==> src/rtl/uart_pkg.sv <==
// Shared UART types: TX controller state encoding, line idle level and the
// per-frame format record reused by the receive side.
package uart_pkg;

  typedef enum logic [2:0] {
    IDLE   = 3'd0,
    START  = 3'd1,
    DATA   = 3'd2,
    PARITY = 3'd3,
    STOP   = 3'd4
  } tx_state_t;

  localparam logic UART_IDLE_LVL = 1'b1;

  typedef struct packed {
    logic par_en;
    logic par_odd;
    logic stop2;
  } uart_cfg_t;

endpackage

==> src/rtl/uart_baud_gen.sv <==
// Bit-period timer: counts 0..P-1 with P = max(div,1) and flags the last clock
// of every bit period. restart realigns the period to the current clock edge.
module uart_baud_gen #(
  parameter int DIV_W = 16
) (
  input  logic             clk,
  input  logic             rst_n,
  input  logic             restart,
  input  logic [DIV_W-1:0] div,
  output logic             bit_tick,
  output logic             tick_next
);

  logic [DIV_W-1:0] cnt_reg;
  logic [DIV_W-1:0] cnt_next;
  logic [DIV_W-1:0] last_cnt;

  // ">=" keeps the counter bounded even if div shrinks while idle.
  always_comb begin
    last_cnt = (div > DIV_W'(1)) ? (div - DIV_W'(1)) : '0;
    if (restart || (cnt_reg >= last_cnt)) begin
      cnt_next = '0;
    end else begin
      cnt_next = cnt_reg + DIV_W'(1);
    end
    tick_next = (cnt_next == last_cnt);
  end

  always_ff @(posedge clk or negedge rst_n) begin
    if (!rst_n) begin
      cnt_reg  <= '0;
      bit_tick <= 1'b0;
    end else begin
      cnt_reg  <= cnt_next;
      bit_tick <= tick_next;
    end
  end

endmodule

==> src/rtl/uart_tx_ctrl.sv <==
// UART transmit controller: pops the TX FIFO and serializes each word as
// start, LSB-first data, optional parity and one or two stop bits.
module uart_tx_ctrl
  import uart_pkg::*;
#(
  parameter int WIDTH = 8,
  parameter int DIV_W = 16
) (
  input  logic             clk,
  input  logic             rst_n,
  input  logic             tx_en,
  input  logic [DIV_W-1:0] baud_div,
  input  logic             par_en,
  input  logic             par_odd,
  input  logic             stop2,
  input  logic             fifo_empty,
  input  logic [WIDTH-1:0] fifo_rd_data,
  output logic             fifo_rd_en,
  output logic             tx,
  output logic             busy,
  output logic             frame_done
);

  localparam int CNT_W = (WIDTH > 1) ? $clog2(WIDTH) : 1;
  localparam logic [CNT_W-1:0] LAST_BIT = CNT_W'(WIDTH - 1);

  tx_state_t        state;
  logic [WIDTH-1:0] shift_reg;
  logic [CNT_W-1:0] bit_cnt;
  logic [DIV_W-1:0] div_reg;
  logic [DIV_W-1:0] gen_div;
  uart_cfg_t        cfg_reg;
  logic             par_bit;
  logic             stop_sec;
  logic             run_reg;
  logic             bit_tick;
  logic             tick_next;
  logic             final_stop;
  logic             last_stop;
  logic             final_next;
  logic             pop;

  // run_reg holds off the first edge after reset release so no pop lands there.
  assign final_stop = (state == STOP) && (stop_sec || !cfg_reg.stop2);
  assign last_stop  = final_stop && bit_tick;
  assign pop        = run_reg && ((state == IDLE) || last_stop) && tx_en && !fifo_empty;
  assign fifo_rd_en = pop && rst_n;

  // On the pop edge the timer must already see the divisor being latched.
  assign gen_div = pop ? baud_div : div_reg;

  uart_baud_gen #(
    .DIV_W(DIV_W)
  ) u_baud (
    .clk      (clk),
    .rst_n    (rst_n),
    .restart  (pop),
    .div      (gen_div),
    .bit_tick (bit_tick),
    .tick_next(tick_next)
  );

  // Predicts whether the next clock sits inside the final stop bit, so the
  // registered frame_done can line up with that bit's last clock.
  always_comb begin
    final_next = 1'b0;
    case (state)
      DATA:    final_next = bit_tick && (bit_cnt == LAST_BIT) && !cfg_reg.par_en && !cfg_reg.stop2;
      PARITY:  final_next = bit_tick && !cfg_reg.stop2;
      STOP:    final_next = bit_tick ? (cfg_reg.stop2 && !stop_sec) : final_stop;
      default: final_next = 1'b0;
    endcase
  end

  always_ff @(posedge clk or negedge rst_n) begin
    if (!rst_n) begin
      state      <= IDLE;
      shift_reg  <= '0;
      bit_cnt    <= '0;
      div_reg    <= '0;
      cfg_reg    <= '0;
      par_bit    <= 1'b0;
      stop_sec   <= 1'b0;
      run_reg    <= 1'b0;
      tx         <= UART_IDLE_LVL;
      busy       <= 1'b0;
      frame_done <= 1'b0;
    end else begin
      run_reg    <= 1'b1;
      frame_done <= final_next && tick_next;
      if (pop) begin
        state           <= START;
        shift_reg       <= fifo_rd_data;
        div_reg         <= baud_div;
        cfg_reg.par_en  <= par_en;
        cfg_reg.par_odd <= par_odd;
        cfg_reg.stop2   <= stop2;
        par_bit         <= (^fifo_rd_data) ^ par_odd;
        bit_cnt         <= '0;
        stop_sec        <= 1'b0;
        tx              <= 1'b0;
        busy            <= 1'b1;
      end else if (bit_tick) begin
        case (state)
          START: begin
            state     <= DATA;
            tx        <= shift_reg[0];
            shift_reg <= shift_reg >> 1;
          end
          DATA: begin
            if (bit_cnt == LAST_BIT) begin
              bit_cnt <= '0;
              if (cfg_reg.par_en) begin
                state <= PARITY;
                tx    <= par_bit;
              end else begin
                state <= STOP;
                tx    <= UART_IDLE_LVL;
              end
            end else begin
              bit_cnt   <= bit_cnt + CNT_W'(1);
              tx        <= shift_reg[0];
              shift_reg <= shift_reg >> 1;
            end
          end
          PARITY: begin
            state <= STOP;
            tx    <= UART_IDLE_LVL;
          end
          STOP: begin
            if (final_stop) begin
              state    <= IDLE;
              stop_sec <= 1'b0;
              busy     <= 1'b0;
            end else begin
              stop_sec <= 1'b1;
            end
          end
          default: begin
            state <= IDLE;
            tx    <= UART_IDLE_LVL;
            busy  <= 1'b0;
          end
        endcase
      end
    end
  end

endmodule
==> config.mk <==
export PLATFORM = asap7
export DESIGN_NAME = uart_tx_ctrl
export DESIGN_NICKNAME = d
export VERILOG_FILES = /design/src/rtl/uart_pkg.sv /design/src/rtl/uart_baud_gen.sv /design/src/rtl/uart_tx_ctrl.sv
export SDC_FILE = /design/constraint.sdc
export NUM_CORES = 1
export LEC_CHECK = 0
export ABC_AREA = 1
export BUFFER_PORTS_ARGS = -buffer_cell BUFx2_ASAP7_75t_R
export CAP_MARGIN = 5
export CORE_ASPECT_RATIO = 0.6
export CORE_UTILIZATION = 50
export CORNER = BC
export DETAILED_ROUTE_END_ITERATION = 10
export PLACE_DENSITY = 0.7
export RECOVER_POWER = 50
export SLEW_MARGIN = 20
export SYNTH_ARGS = -nofsm -noshare
export SYNTH_HDL_FRONTEND = slang
export SYNTH_SLANG_ARGS = --single-unit
==> constraint.sdc <==
# times in ps, capacitances in fF
create_clock -name clk -period 700 [get_ports clk]
set_clock_uncertainty 20 [all_clocks]
set_input_delay 105 -clock clk [delete_from_list [all_inputs] [get_ports clk]]
set_output_delay 105 -clock clk [all_outputs]
set_load 2 [all_outputs]
== After elaboration in Yosys (flattened, before gate mapping) ==
Cells that the tools add are included.

* Logic and storage cells: 95
* Register bits after elaboration: 55
* Input port bits: 31

* $add $sub $neg: 3
* Bitwise logic cells: 1
* Equal/unequal tests: 11
* Reduce and logical (&&, ||, !) cells: 32
* $lt $le $gt $ge: 2
* Muxes and demuxes: 32

{| class="wikitable"
|+ Operators by type and width
! kind !! number
|-
| $mux 16 || 3
|-
| $mux 3 || 9
|-
| $mux 8 || 3
|-
| $add 16x1->16 const B || 1
|-
| $eq 16x16->1 || 1
|-
| $ge 16x16->1 || 1
|-
| $gt 16x1->1 const B || 1
|-
| $pmux 8 s2 || 1
|-
| $sub 16x1->16 const B || 1
|-
| $logic_and 1x1->1 || 12
|-
| $mux 1 || 12
|-
| $pmux 3 s4 || 1
|-
| $ne 3x3->1 const B || 3
|-
| $reduce_and 3->1 || 3
|-
| $reduce_xor 8->1 || 1
|-
| $eq 3x2->1 const B || 2
|-
| $eq 3x3->1 const B || 2
|-
| $pmux 1 s3 || 2
|-
| $reduce_and 2->1 || 3
|-
| $reduce_bool 2->1 || 3
|-
| $logic_not 1->1 || 4
|-
| $add 3x1->3 const B || 1
|-
| $eq 3x1->1 const B || 1
|-
| $logic_not 3->1 || 1
|-
| other kinds (7) || 9
|}

== Longest topological paths before layout ==
Gate-level depths: netlist of run 1.

* Depth in word-level cells: 16
* Gate-level depth with buffers: 29
* Depth with buffers taken out: 26

== Modules after synthesis ==
Synthesis of run 1 repeated with hierarchy kept, for this count alone.

* Cells, all modules: 572
* Area total of the unflattened synthesis: 71.107 µm²

{| class="wikitable"
|+ Modules (own cells, without submodules)
! module !! seq. area each (µm²) !! area an instance (µm²) !! cells each !! times used
|-
| uart_baud_gen || 6.444 || 39.614 || 353 || 1
|-
| uart_tx_ctrl || 14.405 || 31.493 || 219 || 1
|}

== Worst setup path before layout of run 1 ==
No wires, ideal clock.

* Path type: input-to-reg
* From: input tx_en
* To: register frame_done
* Stages: 26
* Setup slack: 190.1 ps
* Data required time: 664.9 ps
* Setup time: 15.1 ps
* Arrival: 474.8 ps
* Cells stage by stage: NAND2x1 > NOR3x2 > BUFx6f > BUFx12f > NAND3x2 > OAI21x1 > NAND3x1 > NOR2x1 > NAND2x2 > INVx6 > AOI21x1 > INVx2 > NAND2x2 > NAND2x1 > NOR2x1 > NAND2x1 > NOR2x1 > NAND2x2 > NAND2x2 > BUFx12f > NOR3x1 > NOR2x1 > NAND2x1 > NOR2x1 > NAND2x2 > NOR3x1

* Cells in the longest elaborated chain, start to end: 10
* Elaborated cells on any way between the ends: 11

{| class="wikitable"
|+ Ends and longest elaborated chain
! what !! RTL line !! RTL
|-
| from (decl) || uart_tx_ctrl.sv:11 || <nowiki>input logic tx_en,</nowiki>
|-
| $logic_and 1x1->1 * (2 in a row) || uart_tx_ctrl.sv:46 || <nowiki>assign pop = run_reg && ((state == IDLE) || last_stop) && tx_en && !fifo_empty;</nowiki>
|-
| $mux 16 || -- ||
|-
| $sub 16x1->16 or $gt 16x1->1 (tied branches) || uart_baud_gen.sv:20 || <nowiki>last_cnt = (div > DIV_W'(1)) ? (div - DIV_W'(1)) : '0;</nowiki>
|-
| $mux 16 || uart_baud_gen.sv:20 ||
|-
| $ge 16x16->1 || uart_baud_gen.sv:21 || <nowiki>if (restart || (cnt_reg >= last_cnt)) begin</nowiki>
|-
| $logic_or 1x1->1 || uart_baud_gen.sv:21 ||
|-
| $mux 16 || uart_baud_gen.sv:21 ||
|-
| $eq 16x16->1 * || uart_baud_gen.sv:26 || <nowiki>tick_next = (cnt_next == last_cnt);</nowiki>
|-
| $logic_and 1x1->1 * || uart_tx_ctrl.sv:90 || <nowiki>frame_done <= final_next && tick_next;</nowiki>
|-
| to (signal assigned) || uart_tx_ctrl.sv:90 ||
|-
| to (decl) || uart_tx_ctrl.sv:21 || <nowiki>output logic frame_done</nowiki>
|}

Mark *: on every way between the ends. The rest lies on a longest branch, timed or not.
A chain may end at the register's enable or synchronous reset.

== Worst setup path after layout of run 1 ==
* From: register u_baud.bit_tick
* To: register frame_done

* Cells in the longest elaborated chain, start to end: 13
* Elaborated cells on any way between the ends: 20

{| class="wikitable"
|+ Ends and longest elaborated chain
! what !! RTL line !! RTL
|-
| from (decl) || uart_baud_gen.sv:10 || <nowiki>output logic bit_tick,</nowiki>
|-
| from (signal assigned) || uart_baud_gen.sv:35 || <nowiki>bit_tick <= tick_next;</nowiki>
|-
| $logic_and 1x1->1 * || uart_tx_ctrl.sv:45 || <nowiki>assign last_stop = final_stop && bit_tick;</nowiki>
|-
| $logic_or 1x1->1 * || uart_tx_ctrl.sv:46 ||
|-
| $logic_and 1x1->1 * (3 in a row) || uart_tx_ctrl.sv:46 ||
|-
| $mux 16 * || -- ||
|-
| via gen_div[6] || uart_tx_ctrl.sv:31 || <nowiki>logic [DIV_W-1:0] gen_div;</nowiki>
|-
| $sub 16x1->16 or $gt 16x1->1 (tied branches) || uart_baud_gen.sv:20 ||
|-
| $mux 16 * || uart_baud_gen.sv:20 ||
|-
| $ge 16x16->1 || uart_baud_gen.sv:21 ||
|-
| $logic_or 1x1->1 || uart_baud_gen.sv:21 ||
|-
| $mux 16 || uart_baud_gen.sv:21 ||
|-
| $eq 16x16->1 * || uart_baud_gen.sv:26 ||
|-
| $logic_and 1x1->1 * || uart_tx_ctrl.sv:90 ||
|}

The timed path passes the listed nets; every way through them passes the cells marked *.

==> flow_summary.ini, run 1 <==
[route]
drc = 0
drtAntennaViolNets = 0
num_vias = 5464
top_layer = M5
m3_length_um = 654
firstDrtPassIters = 4
drt_wl_total_mm = 1.53
drt_iter0_markers = 60
wl_m2_um = 683
wl_m4_um = 165
wire_per_inst_um = 1.89
viasPerCell = 6.78

[clocking]
root_buffer = BUFx4
post-cts-setup-buffers = 0
cts_buffers = 5
cts_tree = done
cts-resized-gates = 0
clk_path_buf_depth = 2
htree_num_levels = 2
clk_latency_ps = 47
hold_buffers = 0
clkTransAtPathRegs_ps = 24
clock-sinks = 55

[timing]
period_share_pct = 89.0
rsz0062_at_grt = false
final-max-slew-violation-count = 0
slew_headroom_pct = 39.3
hold_viol_final = 0
finalSetupTns_ps = 0
min_period_ps = 623
fmax_mhz = 1610
worstMarginPinSlew_ps = 194
finalSetupViolations = 0

[placed_design]
post-dp-hpwl_mm = 1.25
numPortBuffers = 34
place.gp.congestion = 0.652

[yosys]
syn_avg_cell_area_um2 = 0.123
yosysTopAreaCell = DFFASRHQNx1
synth_top_cell_area_share_pct = 26.0
synth_area_um2 = 80.3
ys_top_cells_by_count = 107 x INVx1, 93 x NAND2x1, 87 x NOR2x1, 65 x OAI21x1, 55 x DFFASRHQNx1
yosys_register_bits = 55
yosysUniqueCellTypes = 33
yosysSeqAreaShare_pct = 26.0
synthArstFlopShare_pct = 100
syn_inst = 651
yosysWarnings = 1
synth.area.top_cells = DFFASRHQNx1 26%, NAND2x1 10%, NOR2x1 9.5%
ys.flop_type = DFFASRHQNx1
yosysMostFrequentCell = INVx1

[global_route]
track_usage_pct = 8.89
grt_first_pass_wirelength_mm = 2.49
grt_max_degree = 57
overflow = 0
grt_pass1_vias = 5030

[pwr]
power.leakage_nw = 47.2
seqPwrFrac_pct = 19.4
power.switching_w = 0.000553
p_int_w = 0.000457
power_density_nw_per_um2 = 11800
p_sw_share_pct = 54.7
max-vdd-ir-drop_uv = 3300
clock_power_share_pct = 6.3
pwr-share-comb_pct = 74.3

[worst_setup_path]
cp.arrival_ps = 638
worstPathRequired_ps = 715
startpoint = u_baud.bit_tick$_DFF_PN0_
rrSetupSlack_ps = 77
critPathCapture = frame_done$_DFF_PN0_
worst_setup_path_end_kind = flip-flop
timing.rr.start = u_baud.bit_tick$_DFF_PN0_
rr_endpoint = frame_done$_DFF_PN0_
reg2reg_depth = 24
setup.worst_path.class = flip-flop to flip-flop
crit_fanout = 23
critPathLaunchType = flip-flop

[flow_run]
cap_violations = 0

[die]
fp.coreArea_um2 = 159
io_pins = 35
die_area_um2 = 217
die_h_um = 11.8
core.rowCount = 36
initial_core_util_pct = 50.7
die_x_um = 18.4

[layout]
fin_util_pct = 54.1
finalNetCount = 764
final-seq-area_um2 = 20.8
nFillCells = 817
drive_gt1_share_pct = 20.8
area_delta_synth_final_pct = 6.68
multi_input_area_um2 = 51.5
num_antenna_cells = 0

[hold_path]
hp-class = flip-flop to flip-flop

[status]
outcome = finished, final reports clean
[power groups by stage]
stage                     clock [W]  sequential [W]  combinational, W
after floorplan                   0        0.000193          0.000697
after global placement            0        0.000198          0.000741
after detailed placement          0        0.000199          0.000748
after CTS                 0.0000649        0.000195          0.000750
after global routing      0.0000682        0.000198          0.000785
final                     0.0000640        0.000196          0.000751
[through the flow]
stage	worst slack [ps]	hold WS, ps	instances	instance area (um^2)	power [W]
floorplan	190	25.0	706	82.7	0.000890
global placement	69.6	25.8	798	84.9	0.000939
global route	46.2	28.2	806	85.7	0.00105
detailed placement	55.5	26.0	798	84.9	0.000947
CTS	81.7	27.4	806	85.7	0.00101
finish	77.1	27.2	806	85.7	0.00101
[layer usage]
metal,vias up,GRT usage [%]
M1,2132,-
M2,2985,24.4
M3,319,15.7
M4,28,2.33
M5,0,1.20
M6,0,0
M7,-,0
[layout by cell type (no fill, tap or decap), drive strengths merged]
master / synthesis / layout
INV: 115 / 117
AOI21: 32 / 32
OA21: 13 / 13
XOR2: 34 / 34
AOI22: 1 / 1
AO21: 27 / 27
TIEHI: 1 / 56
NAND2: 118 / 118
AND3: 16 / 16
MAJ: 1 / 1
AOI211: 1 / 1
NAND3: 35 / 35
AO32: 1 / 1
DFFASRHQN: 55 / 55
AND2: 13 / 13
NOR2: 93 / 93
NOR3: 6 / 6
XNOR2: 3 / 3
OA211: 2 / 2
BUF: 18 / 44
OAI21: 65 / 65
OR4: 1 / 1
[critical path: stages, from the launching register on]
cell         delay (ps)
DFFASRHQNx1          60
INVx4                16
OAI21x1              19
NAND2x2              52
NAND2x2              41
OAI21x1              29
NOR2x1               17
NAND2x2              15
NOR2x1               18
NAND2x2              49
INVx6                19
AOI21x1              26
XOR2x2               31
OAI21x1               9
NOR2x1               13
NAND2x1               9
NOR2x1               12
NOR2x2               42
NAND2x1              27
NOR2x1               13
NOR2x1               11
NAND2x1               8
NOR2x1                9
NAND2x1              11
NOR3x1                9
[how the worst min path moves through the flow]
| stage | startpoint | to | slack, ps | cells after the start |
|---|---|---|---|---|
| 2_1_floorplan | bit_cnt[2]$_DFFE_PN0P_ | bit_cnt[2]$_DFFE_PN0P_ | 25 | 1 |
| 3_5_place_dp | bit_cnt[2]$_DFFE_PN0P_ | bit_cnt[2]$_DFFE_PN0P_ | 26 | 1 |
| 4_1_cts | bit_cnt[2]$_DFFE_PN0P_ | bit_cnt[2]$_DFFE_PN0P_ | 27 | 1 |
| 3_3_place_gp | bit_cnt[2]$_DFFE_PN0P_ | bit_cnt[2]$_DFFE_PN0P_ | 26 | 1 |
| 6_report | bit_cnt[2]$_DFFE_PN0P_ | bit_cnt[2]$_DFFE_PN0P_ | 27 | 1 |
| 5_1_grt | bit_cnt[2]$_DFFE_PN0P_ | bit_cnt[2]$_DFFE_PN0P_ | 28 | 1 |
[cell families after synthesis]
group	after synthesis	share of synthesized area, %
XOR/XNOR	37	7.39
AO/OA/AOI/OAI	142	19.5
AND/OR/NAND/NOR	282	37.0
buffers and inverters	133	9.91
adder cells (fa/ha/maj)	1	0.163
other	1	0.0544
flip-flops	55	26.0
[cell type report]
class                   instances  area share, %
multi-input cells             462           60.1
flip-flops and latches         55           24.3
inverters                     115           6.11
repair buffers                 38           3.28
tie cells                      56           2.86
well taps                      72           2.45
clock buffers                   6          0.681
clock inverters                 2          0.221
(Power assumes the default switching activity.)
==> inputs of run 2 (changes only) <==
==> constraint.sdc (replaced) <==
# times in ps, capacitances in fF
create_clock -name clk -period 755 [get_ports clk]
set_clock_uncertainty 20 [all_clocks]
set_input_delay 113.25 -clock clk [delete_from_list [all_inputs] [get_ports clk]]
set_output_delay 113.25 -clock clk [all_outputs]
set_load 2 [all_outputs]
==> run 2 against run 1 <==
Net effect:
- clock-buffer cell count unchanged
- non-clock buffer count unchanged
- critical path depth unchanged
- worst hold slack improved by 0.21 ps
- core utilization increased by 0.074 points
- clock power increased by 4.5%
- die area unchanged
- combinational power decreased by 8.0%
- design area increased by 0.14%
- register-to-register slack improved by 8 ps
- total power decreased by 7.0%
- largest cell class unchanged
- highest routed layer unchanged
==> flow_summary.ini, run 2 (synthesized netlist as in run 1, its figures left out) <==
[pwr]
max-vdd-ir-drop_uv = 3030
p_total_w = 0.000939
power_density_nw_per_um2 = 10900
power.leakage_nw = 47.3

[hold_path]
worstHoldPathCells = 1
hp-class = flip-flop to flip-flop
hp-start = bit_cnt[2]$_DFFE_PN0P_
timing.hold.worst_endpoint = bit_cnt[2]$_DFFE_PN0P_

[flow_run]
cap_violations = 0

[die]
die_x_um = 18.4
die_area_um2 = 217
io_pins = 35
core.rowCount = 36
die_h_um = 11.8
initial_core_util_pct = 50.7
fp.coreArea_um2 = 159

[clocking]
post-cts-setup-buffers = 0
hold_buffers = 0
cts-resized-gates = 0
clk_latency_ps = 46
clk_path_buf_depth = 2
cts_buffers = 5
root_buffer = BUFx4
cts_tree = done
htree_num_levels = 2
clkTransAtPathRegs_ps = 25
clock-sinks = 55

[worst_setup_path]
crit_fanout = 23
crit_chain = INVx4 > OAI21x1 > NAND2x1 > NAND2x2 > OAI21x1 > NOR2x1 > NAND2x2 > NOR2x1 > NAND2x2 > INVx6 > AOI21x1 > XOR2x2 > OAI21x1 > NOR2x1 > NAND2x1 > NOR2x1 > NOR2x2 > NAND2x1 > NOR2x1 > NOR2x1 > NAND2x1 > NOR2x1 > NAND2x1 > NOR3x1
reg2reg_depth = 24
crit_slowest_cell = NAND2x1
timing.rr.start = u_baud.bit_tick$_DFF_PN0_
critPathLaunchType = flip-flop
setup.worst_path.class = flip-flop to flip-flop
cp.arrival_ps = 685
slowest_delay_ps = 88
worst_setup_path_end_kind = flip-flop
worstPathRequired_ps = 770
rrSetupSlack_ps = 85
cpMostUsedCell = NOR2x1
rr_endpoint = frame_done$_DFF_PN0_

[route]
drt_wl_total_mm = 1.49
wire_per_inst_um = 1.85
drtAntennaViolNets = 0
drt_iter0_markers = 100
viasPerCell = 6.74
drc = 0
num_vias = 5436
firstDrtPassIters = 4

[status]
outcome = finished, final reports clean

[global_route]
grt_first_pass_wirelength_mm = 2.45
grt_max_degree = 57
grt_pass1_vias = 5061
overflow = 0
track_usage_pct = 8.70

[timing]
finalSetupViolations = 0
rsz0062_at_grt = false
hold_viol_final = 0
period_share_pct = 88.8
min_period_ps = 670
worstMarginPinSlew_ps = 214
slew_headroom_pct = 33.2
finalSetupTns_ps = 0
fmax_mhz = 1490
whs_ps = 27.4
final-max-slew-violation-count = 0

[layout]
num_antenna_cells = 0
drive_gt1_share_pct = 20.7
layout_common_cells = 107 x INVx1, 94 x NAND2x1, 87 x NOR2x1
final_common_cell = INVx1
multi_input_area_um2 = 51.4
area_delta_synth_final_pct = 6.82
fin_util_pct = 54.1
stdcell_count = 806
nFillCells = 859
finalNetCount = 764
final-seq-area_um2 = 20.8

[placed_design]
post-dp-hpwl_mm = 1.21
numPortBuffers = 34
place.gp.congestion = 0.640
dp.cells = 798
run 2: cell types whose count changed in the layout (fill, tap and decap cells not counted):
cell     previous run  this run
BUFx12              0         1
BUFx2              36        35
INVx4               2         1
INVx5               1         2
NAND2x1            93        94
NAND2x2            25        24
run 2: where the power goes:
| part | internal, W | switching, W | leakage [nW] | total (W) |
|---|---|---|---|---|
| registers | 0.000148 | 0.0000340 | 6.09 | 0.000182 |
| logic | 0.000256 | 0.000434 | 40.5 | 0.000691 |
| clock network | 0.0000274 | 0.0000395 | 0.772 | 0.0000669 |
| total | 0.000431 | 0.000508 | 47.4 | 0.000939 |
run 2: worst max path at each step:
| stage | endpoint | start |
|---|---|---|
| global route | frame_done$_DFF_PN0_ | u_baud.bit_tick$_DFF_PN0_ |
| finish | frame_done$_DFF_PN0_ | u_baud.bit_tick$_DFF_PN0_ |
| global placement | frame_done$_DFF_PN0_ | tx_en |
| floorplan | frame_done$_DFF_PN0_ | tx_en |
| CTS | frame_done$_DFF_PN0_ | u_baud.bit_tick$_DFF_PN0_ |
| detailed placement | frame_done$_DFF_PN0_ | tx_en |
run 2: final cells by class:
cell class,count,area share [%]
tie cells,56,2.85
flip-flops and latches,55,24.3
multi-input cells,462,59.9
inverters,115,6.10
well taps,72,2.45
repair buffers,38,3.28
clock buffers,6,0.866
clock inverters,2,0.238
run 2: metal layers:
layer,vias up,wire length [um],GRT usage (%)
M7,-,0,0
M6,0,0,0
M5,0,24,1.33
M4,32,130,1.96
M3,260,655,15.6
M2,3012,684,23.7
M1,2132,-,-
run 2: stage by stage:
stage	setup WS (ps)	area (um^2)
after floorplan	237	82.7
after global placement	108	84.9
after detailed placement	94.0	84.9
after CTS	139	85.9
after global routing	59.3	85.8
final	84.8	85.8
run 2: worst max-delay path, delay by kind of cell, from the launching register on:
kind / cells / cell delay [ps]
xor+xnor: 1 / 31
compound gates: 4 / 81
simple gates: 17 / 402
flops: 1 / 61
buf+inv: 2 / 34
==> inputs of run 3 (changes only) <==
==> constraint.sdc (replaced) <==
# times in ps, capacitances in fF
create_clock -name clk -period 870 [get_ports clk]
set_clock_uncertainty 20 [all_clocks]
set_input_delay 130.5 -clock clk [delete_from_list [all_inputs] [get_ports clk]]
set_output_delay 130.5 -clock clk [all_outputs]
set_load 2 [all_outputs]
==> run 3 against run 2 <==
Net effect:
- final cell count is 0.12% lower
- clock power is 17% lower
- critical path depth is 1 higher
- first-iteration DRC count is 26% lower
- worst hold slack worse by 0.11 ps
- highest routed layer unchanged
- sequential share of layout area hardly changed
==> flow_summary.ini, run 3 (synthesized netlist as in run 1, its figures left out) <==
[route]
firstDrtPassIters = 3
drtAntennaViolNets = 0
num_vias = 5456
drt_iter0_markers = 74
wire_per_inst_um = 1.85
viasPerCell = 6.78
drt_wl_total_mm = 1.49
drc = 0

[worst_setup_path]
critPathLaunchType = input port
slowest_delay_ps = 88
reg2reg_depth = 24
worstPathRequired_ps = 883
setup.worst_path.class = input port to flip-flop
worst_setup_path_end_kind = flip-flop
crit_fanout = 23
crit_slowest_cell = NOR3x1
cp.arrival_ps = 707
cpMostUsedCell = NAND2x1

[status]
outcome = finished, final reports clean

[clocking]
post-cts-setup-buffers = 0
hold_buffers = 0
htree_num_levels = 2
root_buffer = BUFx4
clkTransAtPathRegs_ps = 24
clock-sinks = 55
cts_tree = done
clk_latency_ps = 46
cts_buffers = 5
cts-resized-gates = 0
clk_path_buf_depth = 2

[pwr]
power_density_nw_per_um2 = 9500
power.leakage_nw = 47.4
max-vdd-ir-drop_uv = 2360

[layout]
drive_gt1_share_pct = 20.6
num_antenna_cells = 0
area_delta_synth_final_pct = 6.71
finalNetCount = 763
final_common_cell = INVx1
layout_common_cells = 107 x INVx1, 93 x NAND2x1, 87 x NOR2x1
nFillCells = 848

[timing]
final-max-slew-violation-count = 0
finalSetupViolations = 0
hold_viol_final = 0
fin_ws_ps = 176
min_period_ps = 694
finalSetupTns_ps = 0
worstMarginPinSlew_ps = 203
rsz0062_at_grt = false
period_share_pct = 79.7
slew_headroom_pct = 36.5
whs_ps = 27.3
fmax_mhz = 1440

[global_route]
grt_first_pass_wirelength_mm = 2.44
overflow = 0
grt_use_m3_pct = 14.8
busiest_layer = M2
grt_pass1_vias = 4891
track_usage_pct = 8.64
grt_max_degree = 57
gr-usage-m2_pct = 24.1
grtUsagem4_pct = 2.06

[die]
die_h_um = 11.8
initial_core_util_pct = 50.7
io_pins = 35
die_area_um2 = 217
core.rowCount = 36
fp.coreArea_um2 = 159
die_x_um = 18.4

[placed_design]
place.gp.congestion = 0.660
post-dp-hpwl_mm = 1.21
dp_slack_ps = 181
numPortBuffers = 34

[flow_run]
cap_violations = 0

[hold_path]
hp-class = flip-flop to flip-flop
worstHoldPathCells = 2
==> run 3: area by class of cell <==
class	count	area, um^2	area share [%]
clock inverter	2	0.190	0.221
tie	56	2.45	2.86
multi-input combinational	462	51.4	59.9
sequential	55	20.8	24.3
inverter	115	5.23	6.11
tap	72	2.10	2.45
clock buffer	6	0.685	0.799
timing repair buffer	37	2.87	3.35
==> run 3: stage by stage <==
step / utilization [%] / cells / instance area (um^2) / total power, W
finish: 54.1 / 805 / 85.7 / 0.000814
global route: 54.1 / 805 / 85.7 / 0.000848
CTS: 54.2 / 805 / 85.9 / 0.000816
detailed placement: 53.6 / 797 / 85.0 / 0.000761
global placement: 53.5 / 796 / 84.8 / 0.000750
floorplan: - / 706 / 82.7 / 0.000716
==> run 3: final timing paths <==
kind / from / endpoint / slack (ps)
worst min register to register: busy$_DFFE_PN0P_ / busy$_DFFE_PN0P_ / 27
min in group asynchronous: rst_n / u_baud.cnt_reg[11]$_DFF_PN0_ / 109
worst max register to register: state[0]$_DFFE_PN0P_ / u_baud.bit_tick$_DFF_PN0_ / 202
max in group asynchronous: rst_n / tx$_DFFE_PN1P_ / 644
worst max-delay path: tx_en / frame_done$_DFF_PN0_ / 176
worst min-delay path: busy$_DFFE_PN0P_ / busy$_DFFE_PN0P_ / 27
==> run 3: metal layers <==
metal | wire length [um] | up-vias | share of wire, %
M2 | 691 | 3010 | 46
M4 | 141 | 33 | 9.5
M6 | 0 | 0 | 0
M1 | - | 2131 | -
M7 | 0 | - | 0
M5 | 26 | 0 | 1.7
M3 | 630 | 282 | 42
==> run 3: report_power, final <==
part | total [W] | switching (W) | internal, W
clock network | 0.0000556 | 0.0000347 | 0.0000209
registers | 0.000159 | 0.0000307 | 0.000128
logic | 0.000600 | 0.000375 | 0.000225
total | 0.000814 | 0.000440 | 0.000374
==> run 3: worst max-delay path: cells and delay by family <==
kind / cells / cell delay (ps)
AND/OR/NAND/NOR: 19 / 420
AO/OA/AOI/OAI: 3 / 84
buffers and inverters: 3 / 45
